$ cat src/rtl/simd_mac_pipe.sv
// Pipelined SIMD multiply-accumulate: LANES independent BW-bit unsigned lanes.
// Latency: two register stages (products in S1; sum, reduce and accumulator in S2).
// Backpressure: a stalled output freezes both stages; in_ready = !out_valid || out_ready.
module simd_mac_pipe #(
  parameter int BW    = 8,
  parameter int LANES = 4,
  parameter int SAT   = 0
) (
  input  logic                  clk,
  input  logic                  rst_n,
  input  logic                  in_valid,
  output logic                  in_ready,
  input  logic [2:0]            mode,
  input  logic                  acc_clr,
  input  logic [LANES*BW-1:0]   din_a,
  input  logic [LANES*BW-1:0]   din_b,
  input  logic [LANES*BW-1:0]   din_c,
  output logic                  out_valid,
  input  logic                  out_ready,
  output logic [LANES*BW-1:0]   dout
);

  // Product width, and the working width that holds acc + a*b (or a*b + c) without overflow.
  localparam int PW = 2 * BW;
  localparam int FW = 2 * BW + 2;

  logic                  en;
  logic                  s1_valid;
  logic [2:0]            s1_mode;
  logic                  s1_clr;
  logic [LANES*BW-1:0]   s1_a;
  logic [LANES*BW-1:0]   s1_b;
  logic [LANES*BW-1:0]   s1_c;
  logic [LANES*PW-1:0]   s1_prod;
  logic [LANES*PW-1:0]   prod;
  logic [BW-1:0]         acc     [LANES];
  logic [BW-1:0]         acc_nxt [LANES];
  logic [LANES*BW-1:0]   res;

  // Working variables for the per-lane S2 arithmetic.
  logic [FW-1:0]         fa;
  logic [FW-1:0]         fb;
  logic [FW-1:0]         fc;
  logic [FW-1:0]         fp;
  logic [FW-1:0]         fs;
  logic [FW-1:0]         full;
  logic [BW-1:0]         red;

  // The whole pipeline advances together; it only stops when a result is stuck at the output.
  assign en       = !out_valid || out_ready;
  assign in_ready = en;

  // Full-precision per-lane products of the incoming operands.
  always_comb begin
    prod = '0;
    for (int i = 0; i < LANES; i++) begin
      prod[i*PW +: PW] = PW'(din_a[i*BW +: BW]) * PW'(din_b[i*BW +: BW]);
    end
  end

  // S1: capture products, operands and control for the beat being accepted.
  always_ff @(posedge clk or negedge rst_n) begin
    if (!rst_n) begin
      s1_valid <= 1'b0;
      s1_mode  <= 3'd0;
      s1_clr   <= 1'b0;
      s1_a     <= '0;
      s1_b     <= '0;
      s1_c     <= '0;
      s1_prod  <= '0;
    end else if (en) begin
      s1_valid <= in_valid;
      s1_mode  <= mode;
      s1_clr   <= acc_clr;
      s1_a     <= din_a;
      s1_b     <= din_b;
      s1_c     <= din_c;
      s1_prod  <= prod;
    end
  end

  // S2 combinational: per-lane add, reduction to BW bits and next accumulator value.
  always_comb begin
    res  = '0;
    fa   = '0;
    fb   = '0;
    fc   = '0;
    fp   = '0;
    fs   = '0;
    full = '0;
    red  = '0;
    for (int i = 0; i < LANES; i++) begin
      acc_nxt[i] = acc[i];
    end
    for (int i = 0; i < LANES; i++) begin
      fa = FW'(s1_a[i*BW +: BW]);
      fb = FW'(s1_b[i*BW +: BW]);
      fc = FW'(s1_c[i*BW +: BW]);
      fp = FW'(s1_prod[i*PW +: PW]);
      // acc_clr only matters to the accumulate modes, which are the only users of fs.
      fs = s1_clr ? '0 : FW'(acc[i]);
      case (s1_mode)
        3'b000:         full = fa + fb;
        3'b001:         full = fp + fc;
        3'b010, 3'b011: full = fp;
        3'b100:         full = fs + fp;
        3'b101:         full = fs + fa + fb;
        default:        full = fc;
      endcase
      if (SAT != 0 && full[FW-1:BW] != '0) begin
        red = '1;
      end else begin
        red = full[BW-1:0];
      end
      res[i*BW +: BW] = red;
      if (s1_mode[2]) begin
        acc_nxt[i] = red;
      end
    end
  end

  // S2 register: result, output valid and accumulators; bubbles leave dout and acc untouched.
  always_ff @(posedge clk or negedge rst_n) begin
    if (!rst_n) begin
      out_valid <= 1'b0;
      dout      <= '0;
      for (int i = 0; i < LANES; i++) begin
        acc[i] <= '0;
      end
    end else if (en) begin
      out_valid <= s1_valid;
      if (s1_valid) begin
        dout <= res;
        for (int i = 0; i < LANES; i++) begin
          acc[i] <= acc_nxt[i];
        end
      end
    end
  end

endmodule
$ cat config.mk
export PLATFORM = asap7
export DESIGN_NAME = simd_mac_pipe
export DESIGN_NICKNAME = d
export VERILOG_FILES = /design/src/rtl/simd_mac_pipe.sv
export SDC_FILE = /design/constraint.sdc
export NUM_CORES = 1
export LEC_CHECK = 0
export BUFFER_PORTS_ARGS = -buffer_cell BUFx2_ASAP7_75t_R
export CORE_ASPECT_RATIO = 0.5
export CORE_MARGIN = 1
export CORE_UTILIZATION = 45
export CORNER = TC
export CTS_BUF_LIST = BUFx16f_ASAP7_75t_R
export DETAILED_ROUTE_END_ITERATION = 16
export PLACE_DENSITY = 0.64
export SETUP_SLACK_MARGIN = 2.0
export SLEW_MARGIN = 25
export SYNTH_ARGS = -nofsm -noshare
export SYNTH_HDL_FRONTEND = slang
export SYNTH_SLANG_ARGS = --single-unit
$ cat constraint.sdc
# times in ps, capacitances in fF
create_clock -name clk -period 1300 [get_ports clk]
set_clock_uncertainty 5 [all_clocks]
set_input_delay 65 -clock clk [delete_from_list [all_inputs] [get_ports clk]]
set_output_delay 65 -clock clk [all_outputs]
set_load 0.5 [all_outputs]
==> summary.txt, run 1 <==
VDD IR-drop max: 1590 µV
Number of vias per cell: 7.75
Setup total negative slack: 0 ps
Cell Chain, Critical Path: INVx2, BUFx3, NOR2x1, FAx1, OR2x2, MAJx2, MAJx2, MAJx2, MAJx2, INVx1, FAx1, XOR2x2, XNOR2x2, XNOR2x2, AND2x2, OR4x1, OR3x1, OA21x2
WL per Instance: 2.64 µm
Max-Cap Viols: 0
Mapped Area: 252 µm²
Highest-count cells in the layout ignoring fill and taps: AND2x2 (243), INVx1 (204), DFFASRHQNx1 (198), TIEHIx1 (198), XNOR2x2 (182)
Die Ht: 18.7 µm
Tmin final: 777 ps
CP max stage cell: DFFASRHQNx1
Fin crit share: 59.7%
Placed inst area: 268 µm²
RSZ-0062 raised after global routing: no
Slew HR: 25.0%
HPWL after DPL: 4630 µm
Post-CTS Setup Inserts: 0
Synth Flop Type: DFFASRHQNx1
Most common cell after layout, fill and taps aside: AND2x2
Yosys reg bits: 198
Inst Count DP: 2259
Count of buffer and inverter cells on the critical path: 3
Crit Reg-Reg Endpoint: dout[31]$_DFFE_PN0P_
Power Dens Cells: 4040 nW/µm²
# setup viols final: 0
Post-synthesis sequential area ratio: 29.8%
Cell mode on critical path: MAJx2
Flop2flop setup slack: 523 ps
Worst slew pin tran: 240 ps
CP max FO: 24
CP Capture Type: flip-flop
TritonCTS clock tree: done
I/O pins: 138
Asr flop ratio synth: 100%
CTS max path bufs: 2
Worst endpoint required time: 1356 ps
Drt pass-1 iters: 4
Crit-path max cell delay: 108 ps
Vias in the first global route: 15400
R2r startpoint: s1_clr$_DFFE_PN0P_
Largest net degree at the start of global routing: 101
DIE AREA: 664 µm²
# DRC: 0
Num CTS Buffers: 17
Arr. time, crit path: 833 ps
Worst Setup SP: s1_clr$_DFFE_PN0P_
Final Hold Vio Count: 0
Non-Filler Instances: 2299
Skew-Pair Late Insertion Delay: 71 ps
Area Overhead vs Synth: 10.8%
First-pass GRT wire length: 9080 µm
Post-CTS sizing: 0
Initial Util: 45.8%
Syn Area/Cell: 0.135 µm²
Critical Path Start Type: flip-flop
Gr ovfl total: 0
Place WS: 538 ps
Drt total wl: 6070 µm
Synth Warn #: 1
Final Net Count: 2342
Antenna diodes: 0
Max Clk Rate: 1290 MHz
Filler cell count: 2943
Min Hold Slack: 3.14 ps
Detail Route Antenna Nets: 0
Routability congestion estimate: 0.584
Fin. max-slew vios: 0
Post-layout util: 50.8%
Via Count: 17800
Total power: 1.13 mW
Share of layout cells above drive strength 1: 41.6%
Clock transition at the registers of the reported paths: 18 ps
Status: finished clean
Die width: 35.4 µm
Core Area: 550 µm²
Rows: 61
Reg2reg path depth: 18
Post-Synthesis Cells: 1862
Gr usage total: 11.1%
Clk sink count: 198
CP Class: reg2reg
Root buffer cell: BUFx16f
Hold Path Class: in2async
Count of hold-fix buffers inserted at cts: 0
Area of the multi-input gates: 160 µm²
# H-tree levels: 4
Final instance area: 279 µm²
Iter 0 DRT Violations: 448
Reg area: 75.1 µm²
Count of cell types in the netlist: 43
Leakage power: 189 nW
Port bufs: 137
Fin worst setup slack: 523 ps
CP delay by family, top: adder cells
==> cell type report <==
cell class	count	area share, %
multi-input cells	1357	57.4
repair buffers	156	4.98
clock buffers	17	1.95
tie cells	198	3.10
flip-flops and latches	198	26.9
clock inverters	15	0.826
well taps	153	1.60
inverters	205	3.24
==> synthesized netlist by cell type (2+ instances only) <==
cell	n	area share, %
OR2x2	29	1.0
FAx1	105	8.5
OA211x2	11	0.51
OA222x2	13	0.90
AOI221x1	4	0.32
AO221x1	7	0.41
AO22x1	6	0.31
BUFx2	98	2.8
INVx1	205	3.6
NAND2x1	112	3.9
OA22x2	20	1.2
AND3x1	40	1.4
OA221x2	2	0.19
OA21x2	87	3.5
AOI21x1	28	1.3
OR5x1	3	0.14
OR4x1	20	0.81
AND4x1	6	0.24
XNOR2x1	2	0.14
AO222x2	6	0.42
AO211x2	4	0.37
OAI21x1	16	0.74
AO21x1	170	5.9
OAI22x1	12	0.70
AOI211x1	3	0.21
XOR2x2	42	2.7
XNOR2x2	182	12
DFFASRHQNx1	198	30
OR3x1	15	0.52
AND2x2	243	8.4
NOR2x1	92	3.2
AO32x1	9	0.42
AOI22x1	2	0.12
BUFx6f	2	0.12
MAJx2	60	3.1
==> cells by family after synthesis <==
group	after synthesis	share of synthesized area, %
compound gates	403	17.7
xor+xnor	226	14.4
fa+ha+maj	165	11.6
buf+inv	306	6.55
flops	198	29.8
other cells	1	0.0174
simple gates	563	19.8
==> layer usage <==
layer | wire length, µm | GRT usage (%)
M2 | 2660 | 30.6
M3 | 2530 | 18.9
M4 | 764 | 3.61
M5 | 119 | 1.83
M6 | 0 | 0
M7 | 0 | 0
==> power breakdown <==
part           total (mW)  switching [mW]  internal (mW)
clock               0.184          0.0863         0.0977
sequential          0.291          0.0556          0.236
combinational       0.652           0.296          0.356
==> sequential cells by signal, indices dropped and copies added, names as in the netlist <==
signal and flops:
acc 32, dout 32, out_valid 1, s1_a 32
s1_b 32, s1_c 32, s1_clr 1, s1_mode 3
s1_prod 32, s1_valid 1
==> worst max-delay path by stage <==
stage,depth (start not counted),to
global route,18,dout[31]$_DFFE_PN0P_
floorplan,19,acc[31]$_DFFE_PN0P_
detailed placement,18,acc[7]$_DFFE_PN0P_
global placement,18,acc[7]$_DFFE_PN0P_
CTS,18,dout[31]$_DFFE_PN0P_
finish,18,dout[31]$_DFFE_PN0P_
(Power assumes the default switching activity.)
==> run 2, diff against run 1 <==
--- a/config.mk
+++ b/config.mk
@@ -5,6 +5,7 @@
 export SDC_FILE = /design/constraint.sdc
 export NUM_CORES = 1
 export LEC_CHECK = 0
+export ABC_AREA = 1
 export BUFFER_PORTS_ARGS = -buffer_cell BUFx2_ASAP7_75t_R
 export CORE_ASPECT_RATIO = 0.5
 export CORE_MARGIN = 1
==> constraint.sdc (replaced) <==
# times in ps, capacitances in fF
create_clock -name clk -period 730 [get_ports clk]
set_clock_uncertainty 5 [all_clocks]
set_input_delay 36.5 -clock clk [delete_from_list [all_inputs] [get_ports clk]]
set_output_delay 36.5 -clock clk [all_outputs]
set_load 0.5 [all_outputs]
==> summary.txt, run 2 <==
Status: finished clean (unchanged)
Count of cell types in the netlist: 46 (was 43)
Worst Setup SP: s1_clr$_DFFE_PN0P_ (unchanged)
Routability congestion estimate: 0.580 (was 0.584)
Fin crit share: 82.5% (was 59.7%)
Die width: 35.6 µm (was 35.4 µm)
CP max FO: 30 (was 24)
Post-CTS sizing: 0 (unchanged)
Final Hold Vio Count: 0 (unchanged)
Root buffer cell: BUFx16f (unchanged)
Via Count: 17900 (was 17800)
Area Overhead vs Synth: 12.9% (was 10.8%)
TritonCTS clock tree: done (unchanged)
# DRC: 0 (unchanged)
Count of hold-fix buffers inserted at cts: 91 (was 0)
I/O pins: 138 (unchanged)
Synth Flop Type: DFFASRHQNx1 (unchanged)
Wire length on M2: 2350 µm (was 2660 µm)
Worst slew pin tran: 236 ps (was 240 ps)
DR WL M4: 575 µm (was 764 µm)
Drt total wl: 5550 µm (was 6070 µm)
Count of buffer and inverter cells on the critical path: 2 (was 3)
Arr. time, crit path: 636 ps (was 833 ps)
Share of the synthesized area in the top cell type: 29.5% (was 29.8%)
Largest net degree at the start of global routing: 100 (was 101)
Initial Util: 46.0% (was 45.8%)
Asr flop ratio synth: 100% (unchanged)
R2r startpoint: s1_clr$_DFFE_PN0P_ (unchanged)
Fin. max-slew vios: 0 (unchanged)
Post-CTS Setup Inserts: 0 (unchanged)
Gr ovfl total: 0 (unchanged)
Non-Filler Instances: 2528 (was 2299)
Fin worst setup slack: 128 ps (was 523 ps)
Core Area: 552 µm² (was 550 µm²)
Crit-path max cell delay: 106 ps (was 108 ps)
Syn Area/Cell: 0.128 µm² (was 0.135 µm²)
Crit Reg-Reg Endpoint: dout[7]$_DFFE_PN0P_ (was dout[31]$_DFFE_PN0P_)
Synth area leader: DFFASRHQNx1 (unchanged)
Post-synthesis sequential area ratio: 29.5% (was 29.8%)
Synth area leaders: DFFASRHQNx1 (30%), FAx1 (8.4%), XOR2x2 (8.3%) (was DFFASRHQNx1 (30%), XNOR2x2 (12%), FAx1 (8.5%))
# H-tree levels: 4 (unchanged)
M3 wire length: 2490 µm (was 2530 µm)
Antenna diodes: 0 (unchanged)
CTS max path bufs: 2 (unchanged)
Final Net Count: 2571 (was 2342)
WL per Instance: 2.20 µm (was 2.64 µm)
Hold Crit Start: din_b[10]
Inst Count DP: 2398 (was 2259)
Setup total negative slack: 0 ps (unchanged)
Max-Cap Viols: 0 (unchanged)
Max Clk Rate: 1660 MHz (was 1290 MHz)
Slew HR: 26.3% (was 25.0%)
Number of vias per cell: 7.06 (was 7.75)
Most common cell after layout, fill and taps aside: INVx1 (was AND2x2)
RSZ-0062 raised after global routing: no (unchanged)
Drt pass-1 iters: 6 (was 4)
First-pass GRT wire length: 8630 µm (was 9080 µm)
Leakage power: 189 nW (about the same)
Mapped Area: 254 µm² (was 252 µm²)
Detail Route Antenna Nets: 0 (unchanged)
VDD IR-drop max: 3080 µV (was 1590 µV)
Reg2reg path depth: 14 (was 18)
Worst endpoint required time: 764 ps (was 1356 ps)
Share of layout cells above drive strength 1: 32.0% (was 41.6%)
DIE AREA: 669 µm² (was 664 µm²)
Post-Synthesis Cells: 1983 (was 1862)
Clock transition at the registers of the reported paths: 15 ps (was 18 ps)
HPWL after DPL: 4280 µm (was 4630 µm)
Tmin final: 602 ps (was 777 ps)
Total power: 1.96 mW (was 1.13 mW)
Min Hold Slack: 4.44 ps (was 3.14 ps)
CP Capture Type: flip-flop (unchanged)
Rows: 61 (unchanged)
Skew-Pair Late Insertion Delay: 65 ps (was 71 ps)
Most frequent cells after synthesis: INVx1 (302), DFFASRHQNx1 (198), AND2x2 (195) (was AND2x2 (243), INVx1 (205), DFFASRHQNx1 (198))
Critical Path Start Type: flip-flop (unchanged)
Num CTS Buffers: 17 (unchanged)
Port bufs: 137 (unchanged)
Cell Chain, Critical Path: INVx2, BUFx3, NOR2x1, FAx1, OA22x2, AO22x1, FAx1, XOR2x2, XOR2x2, OR3x1, AND3x1, OR3x1, AOI21x1, AOI21x1 (was INVx2, BUFx3, NOR2x1, FAx1, OR2x2, MAJx2, MAJx2, MAJx2, MAJx2, INVx1, FAx1, XOR2x2, XNOR2x2, XNOR2x2, AND2x2, OR4x1, OR3x1, OA21x2)
Power Dens Cells: 6850 nW/µm² (was 4040 nW/µm²)
CP Class: reg2reg (unchanged)
Vias in the first global route: 16200 (was 15400)
Highest-count cells in the layout ignoring fill and taps: INVx1 (302), BUFx2 (229), DFFASRHQNx1 (198), TIEHIx1 (198), AND2x2 (195) (was AND2x2 (243), INVx1 (204), DFFASRHQNx1 (198), TIEHIx1 (198), XNOR2x2 (182))
Count leader, synth: INVx1 (was AND2x2)
Place WS: 126 ps (was 538 ps)
Hold Crit Depth: 2
Post-layout util: 51.9% (was 50.8%)
Die Ht: 18.8 µm (was 18.7 µm)
Flop2flop setup slack: 128 ps (was 523 ps)
Hold Path Class: in2reg (was in2async)
Placed inst area: 272 µm² (was 268 µm²)
Gr usage total: 10.3% (was 11.1%)
Filler cell count: 3019 (was 2943)
Final instance area: 287 µm² (was 279 µm²)
CP max stage cell: FAx1 (was DFFASRHQNx1)
Synth Warn #: 1 (unchanged)
Hold Path End: s1_b[10]$_DFFE_PN0P_
Clk sink count: 198 (unchanged)
CP delay by family, top: adder cells (unchanged)
Yosys reg bits: 198 (unchanged)
# setup viols final: 0 (unchanged)
Iter 0 DRT Violations: 479 (was 448)
-- run 2: cell types whose count changed in the layout (fill, tap and decap cells not counted), sizes merged, moves of 66 or more --
cell and change:
XNOR2 -141, XOR2 +96, NAND2 +71, INV +104
BUF +95, AOI21 +66, NOR2 +97
-- run 2: layer usage --
| layer | vias up | GRT usage, % | share of wire [%] |
|---|---|---|---|
| M7 | - | 0 | 0 |
| M6 | 0 | 0 | 0.018 |
| M3 | 965 | 19.0 | 45 |
| M4 | 136 | 2.50 | 10 |
| M5 | 2 | 1.83 | 2.5 |
| M1 | 6583 | - | - |
| M2 | 10200 | 27.2 | 42 |
-- run 2: logic make-up (layout without fill, tap and decap cells) --
logic type / after synthesis / count (layout) / synth area share [%]
and+or+nand+nor: 644 / 644 / 22.9
AOI/OAI and AO/OA: 455 / 455 / 19.3
buffers and inverters: 394 / 589 / 8.12
DFF: 198 / 198 / 29.5
xor gates and xnor gates: 181 / 181 / 11.5
adders and majority gates: 110 / 110 / 8.70
other: 1 / 198 / 0.0172
-- run 2: worst reg2reg max path, stage by stage (launching register included) --
cell and delay (ps):
DFFASRHQNx1 71, INVx2 23, BUFx3 66, NOR2x1 45, FAx1 106, OA22x2 48
AO22x1 31, FAx1 26, XOR2x2 34, XOR2x2 36, OR3x1 16, AND3x1 23
OR3x1 18, AOI21x1 13, AOI21x1 16
-- run 2: area by class of cell --
class | instances | area, µm² | share of cell area, %
Clock buffer | 17 | 5.45 | 1.90
Clock inverter | 15 | 1.11 | 0.386
Inverter | 306 | 13.5 | 4.72
Multi-Input combinational cell | 1390 | 158 | 55.2
Sequential cell | 198 | 75.1 | 26.2
Tap cell | 153 | 4.46 | 1.56
Tie cell | 198 | 8.66 | 3.02
Timing Repair Buffer | 251 | 20.2 | 7.05
-- run 2: worst max-delay path by stage --
stage               slack [ps]  cells past startpoint                       to
floorplan                  160                     15  s1_prod[55]$_DFFE_PN0P_
CTS                        130                     14      dout[7]$_DFFE_PN0P_
detailed placement         126                     15  s1_prod[55]$_DFFE_PN0P_
finish                     128                     14      dout[7]$_DFFE_PN0P_
global route               109                     14      dout[7]$_DFFE_PN0P_
global placement           130                     15  s1_prod[55]$_DFFE_PN0P_
-- run 2: power by group --
group / internal (mW) / total [mW] / switching, mW
Sequential: 0.421 / 0.486 / 0.0651
Combinational: 0.559 / 1.18 / 0.619
Clock: 0.167 / 0.301 / 0.134
Total: 1.15 / 1.96 / 0.818
==> run 3, diff against run 2 <==
--- a/config.mk
+++ b/config.mk
@@ -5,7 +5,7 @@
 export SDC_FILE = /design/constraint.sdc
 export NUM_CORES = 1
 export LEC_CHECK = 0
-export ABC_AREA = 1
+export ABC_AREA = 0
 export BUFFER_PORTS_ARGS = -buffer_cell BUFx2_ASAP7_75t_R
 export CORE_ASPECT_RATIO = 0.5
 export CORE_MARGIN = 1
@@ -13,7 +13,7 @@
 export CORNER = TC
 export CTS_BUF_LIST = BUFx16f_ASAP7_75t_R
 export DETAILED_ROUTE_END_ITERATION = 16
-export PLACE_DENSITY = 0.64
+export PLACE_DENSITY = 0.67
 export SETUP_SLACK_MARGIN = 2.0
 export SLEW_MARGIN = 25
 export SYNTH_ARGS = -nofsm -noshare
==> constraint.sdc (replaced) <==
# times in ps, capacitances in fF
create_clock -name clk -period 490 [get_ports clk]
set_clock_uncertainty 5 [all_clocks]
set_input_delay 24.5 -clock clk [delete_from_list [all_inputs] [get_ports clk]]
set_output_delay 24.5 -clock clk [all_outputs]
set_load 0.5 [all_outputs]
==> summary.txt, run 3 (synthesized netlist as in run 1, its figures left out) <==
Status: finished, violations left (was finished clean)
Failing checks: setup timing
Max Clk Rate: 1790 MHz (was 1660 MHz)
Fin worst setup slack: -67.3 ps (was 128 ps)
Port bufs: 137 (unchanged)
Final Net Count: 2671 (was 2571)
M3 wire length: 2660 µm (was 2490 µm)
Drt total wl: 6600 µm (was 5550 µm)
Routability congestion estimate: 0.632 (was 0.580)
CP Capture Type: flip-flop (unchanged)
Non-Filler Instances: 2628 (was 2528)
Clock Power Share: 15.0% (was 15.3%)
Arr. time, crit path: 607 ps (was 636 ps)
Skew-Pair Late Insertion Delay: 68 ps (was 65 ps)
Drt pass-1 iters: 4 (was 6)
Wire length on M2: 2550 µm (was 2350 µm)
RSZ-0062 raised after global routing: yes (was no)
Core Area: 550 µm² (was 552 µm²)
Area Overhead vs Synth: 21.3% (was 12.9%)
# setup viols final: 26 (was 0)
Place WS: -82.4 ps (was 126 ps)
Die Ht: 18.7 µm (was 18.8 µm)
Worst endpoint required time: 539 ps (was 764 ps)
Fin. max-slew vios: 0 (unchanged)
Combinational share of power: 60.7% (was 60.0%)
CTS max path bufs: 2 (unchanged)
Worst slew pin tran: 203 ps (was 236 ps)
Tmin final: 557 ps (was 602 ps)
DR WL M4: 1240 µm (was 575 µm)
CP max FO: 6 (was 30)
Most common cell after layout, fill and taps aside: BUFx2 (was INVx1)
Hold Path Class: in2reg (unchanged)
Root buffer cell: BUFx16f (unchanged)
Switching share of power: 38.4% (was 41.6%)
Max-Cap Viols: 0 (unchanged)
Final Hold Vio Count: 0 (unchanged)
Rows: 61 (unchanged)
Antenna diodes: 0 (unchanged)
Via Count: 19500 (was 17900)
Initial Util: 45.8% (was 46.0%)
Filler cell count: 2850 (was 3019)
VDD IR-drop max: 5670 µV (was 3080 µV)
Sw power: 1.22 mW (was 0.818 mW)
Leakage power: 219 nW (was 189 nW)
Clk sink count: 198 (unchanged)
Internal: 1.95 mW (was 1.15 mW)
Die width: 35.4 µm (was 35.6 µm)
Inst Count DP: 2416 (was 2398)
DIE AREA: 664 µm² (was 669 µm²)
Detail Route Antenna Nets: 0 (unchanged)
TritonCTS clock tree: done (unchanged)
Num CTS Buffers: 17 (unchanged)
Critical Path Start Type: flip-flop (unchanged)
# H-tree levels: 4 (unchanged)
Number of vias per cell: 7.41 (was 7.06)
Clock transition at the registers of the reported paths: 16 ps (was 15 ps)
Slew HR: 36.7% (was 26.3%)
HPWL after DPL: 5180 µm (was 4280 µm)
Fin crit share: 114% (was 82.5%)
# DRC: 0 (unchanged)
Largest net degree at the start of global routing: 91 (was 100)
Power Dens Cells: 10400 nW/µm² (was 6850 nW/µm²)
First-pass GRT wire length: 9890 µm (was 8630 µm)
Gr usage total: 12.1% (was 10.3%)
Share of layout cells above drive strength 1: 49.8% (was 32.0%)
Iter 0 DRT Violations: 569 (was 479)
Gr ovfl total: 0 (unchanged)
Highest-count cells in the layout ignoring fill and taps: BUFx2 (288), AND2x2 (234), INVx1 (201) (was INVx1 (302), BUFx2 (229), DFFASRHQNx1 (198), TIEHIx1 (198), AND2x2 (195))
I/O pins: 138 (unchanged)
WL per Instance: 2.51 µm (was 2.20 µm)
CP Class: reg2reg (unchanged)
Vias in the first global route: 17300 (was 16200)
Register share of total power: 24.3% (was 24.7%)
## run 3: changes by cell type in the layout (fill, tap and decap cells not counted), moves of 32 or more
cell,delta
INVx1,-101
XNOR2x2,+142
OA21x2,+32
AND2x2,+39
AOI21x1,-66
NAND2x1,-67
BUFx2,+59
BUFx3,+167
NOR2x1,-96
MAJx2,+55
XOR2x2,-90
## run 3: final timing paths
check | from | endpoint | slack, ps | cells past startpoint
max in group asynchronous | rst_n | dout[20]$_DFFE_PN0P_ | 319 | 5
min in group asynchronous | rst_n | s1_a[4]$_DFFE_PN0P_ | 3 | 4
min | din_b[1] | s1_b[1]$_DFFE_PN0P_ | 0.5 | 3
min reg2reg | dout[21]$_DFFE_PN0P_ | dout[21]$_DFFE_PN0P_ | 54 | 1
max reg2reg | s1_clr$_DFFE_PN0P_ | dout[7]$_DFFE_PN0P_ | -67 | 18
max | s1_clr$_DFFE_PN0P_ | dout[7]$_DFFE_PN0P_ | -67 | 18
## run 3: critical path, cell delays in order, from the launching register on
cell,delay [ps]
DFFASRHQNx1,63
INVx2,16
BUFx6f,24
BUFx6f,22
BUFx6f,19
NOR2x2,13
FAx1,27
OR2x2,33
MAJx2,31
MAJx2,30
MAJx2,29
MAJx2,30
FAx1,25
XNOR2x2,42
XNOR2x2,30
XNOR2x2,34
AO21x1,22
OR2x2,24
OA22x2,26
## run 3: metal layers
metal	GRT usage, %	vias up	share of wire, %
M1	-	6826	-
M2	32.0	10800	39
M3	20.2	1629	40
M4	5.93	188	19
M5	1.83	12	2.0
M6	0	0	0.11
M7	0	-	0
## run 3: timing repair
action / in CTS / in global routing
hold buffers: 150 / 2
pin swaps: 23 / 11
cloned: 0 / 0
setup buffers: 27 / 5
hold endpoints to repair: 167 / 2
resized for setup: 16 / 4
endpoints found under the setup margin: 27 / 34
## run 3: area by class of cell
cell class                 instances  area [µm²]  share of cell area (%)
clock inverter                    15        1.91                   0.625
timing repair buffer             485        39.7                    13.0
multi-input combinational       1357         161                    52.7
inverter                         205        9.05                    2.96
clock buffer                      17        5.45                    1.79
sequential                       198        75.1                    24.6
tie                              198        8.66                    2.84
tap                              153        4.46                    1.46
## run 3: power groups by stage
stage / combinational [mW] / sequential, mW / clock [mW]
6_report: 1.93 / 0.772 / 0.474
5_1_grt: 2.00 / 0.779 / 0.492
4_1_cts: 1.91 / 0.768 / 0.476
3_5_place_dp: 1.84 / 0.774 / 0
3_3_place_gp: 1.83 / 0.774 / 0
2_1_floorplan: 1.53 / 0.735 / 0
## run 3: through the flow
| step | utilization [%] | TNS (ps) | power, mW | hold WS, ps | instance area [µm²] |
|---|---|---|---|---|---|
| floorplan | - | -1250 | 2.26 | -1.66 | 263 |
| global placement | 51.6 | -1151 | 2.60 | 44.0 | 283 |
| detailed placement | 51.6 | -1363 | 2.61 | 44.3 | 283 |
| CTS | 55.4 | -1046 | 3.16 | 0.272 | 305 |
| global route | 55.6 | -1235 | 3.27 | 0.721 | 305 |
| finish | 55.6 | -856 | 3.17 | 0.550 | 305 |
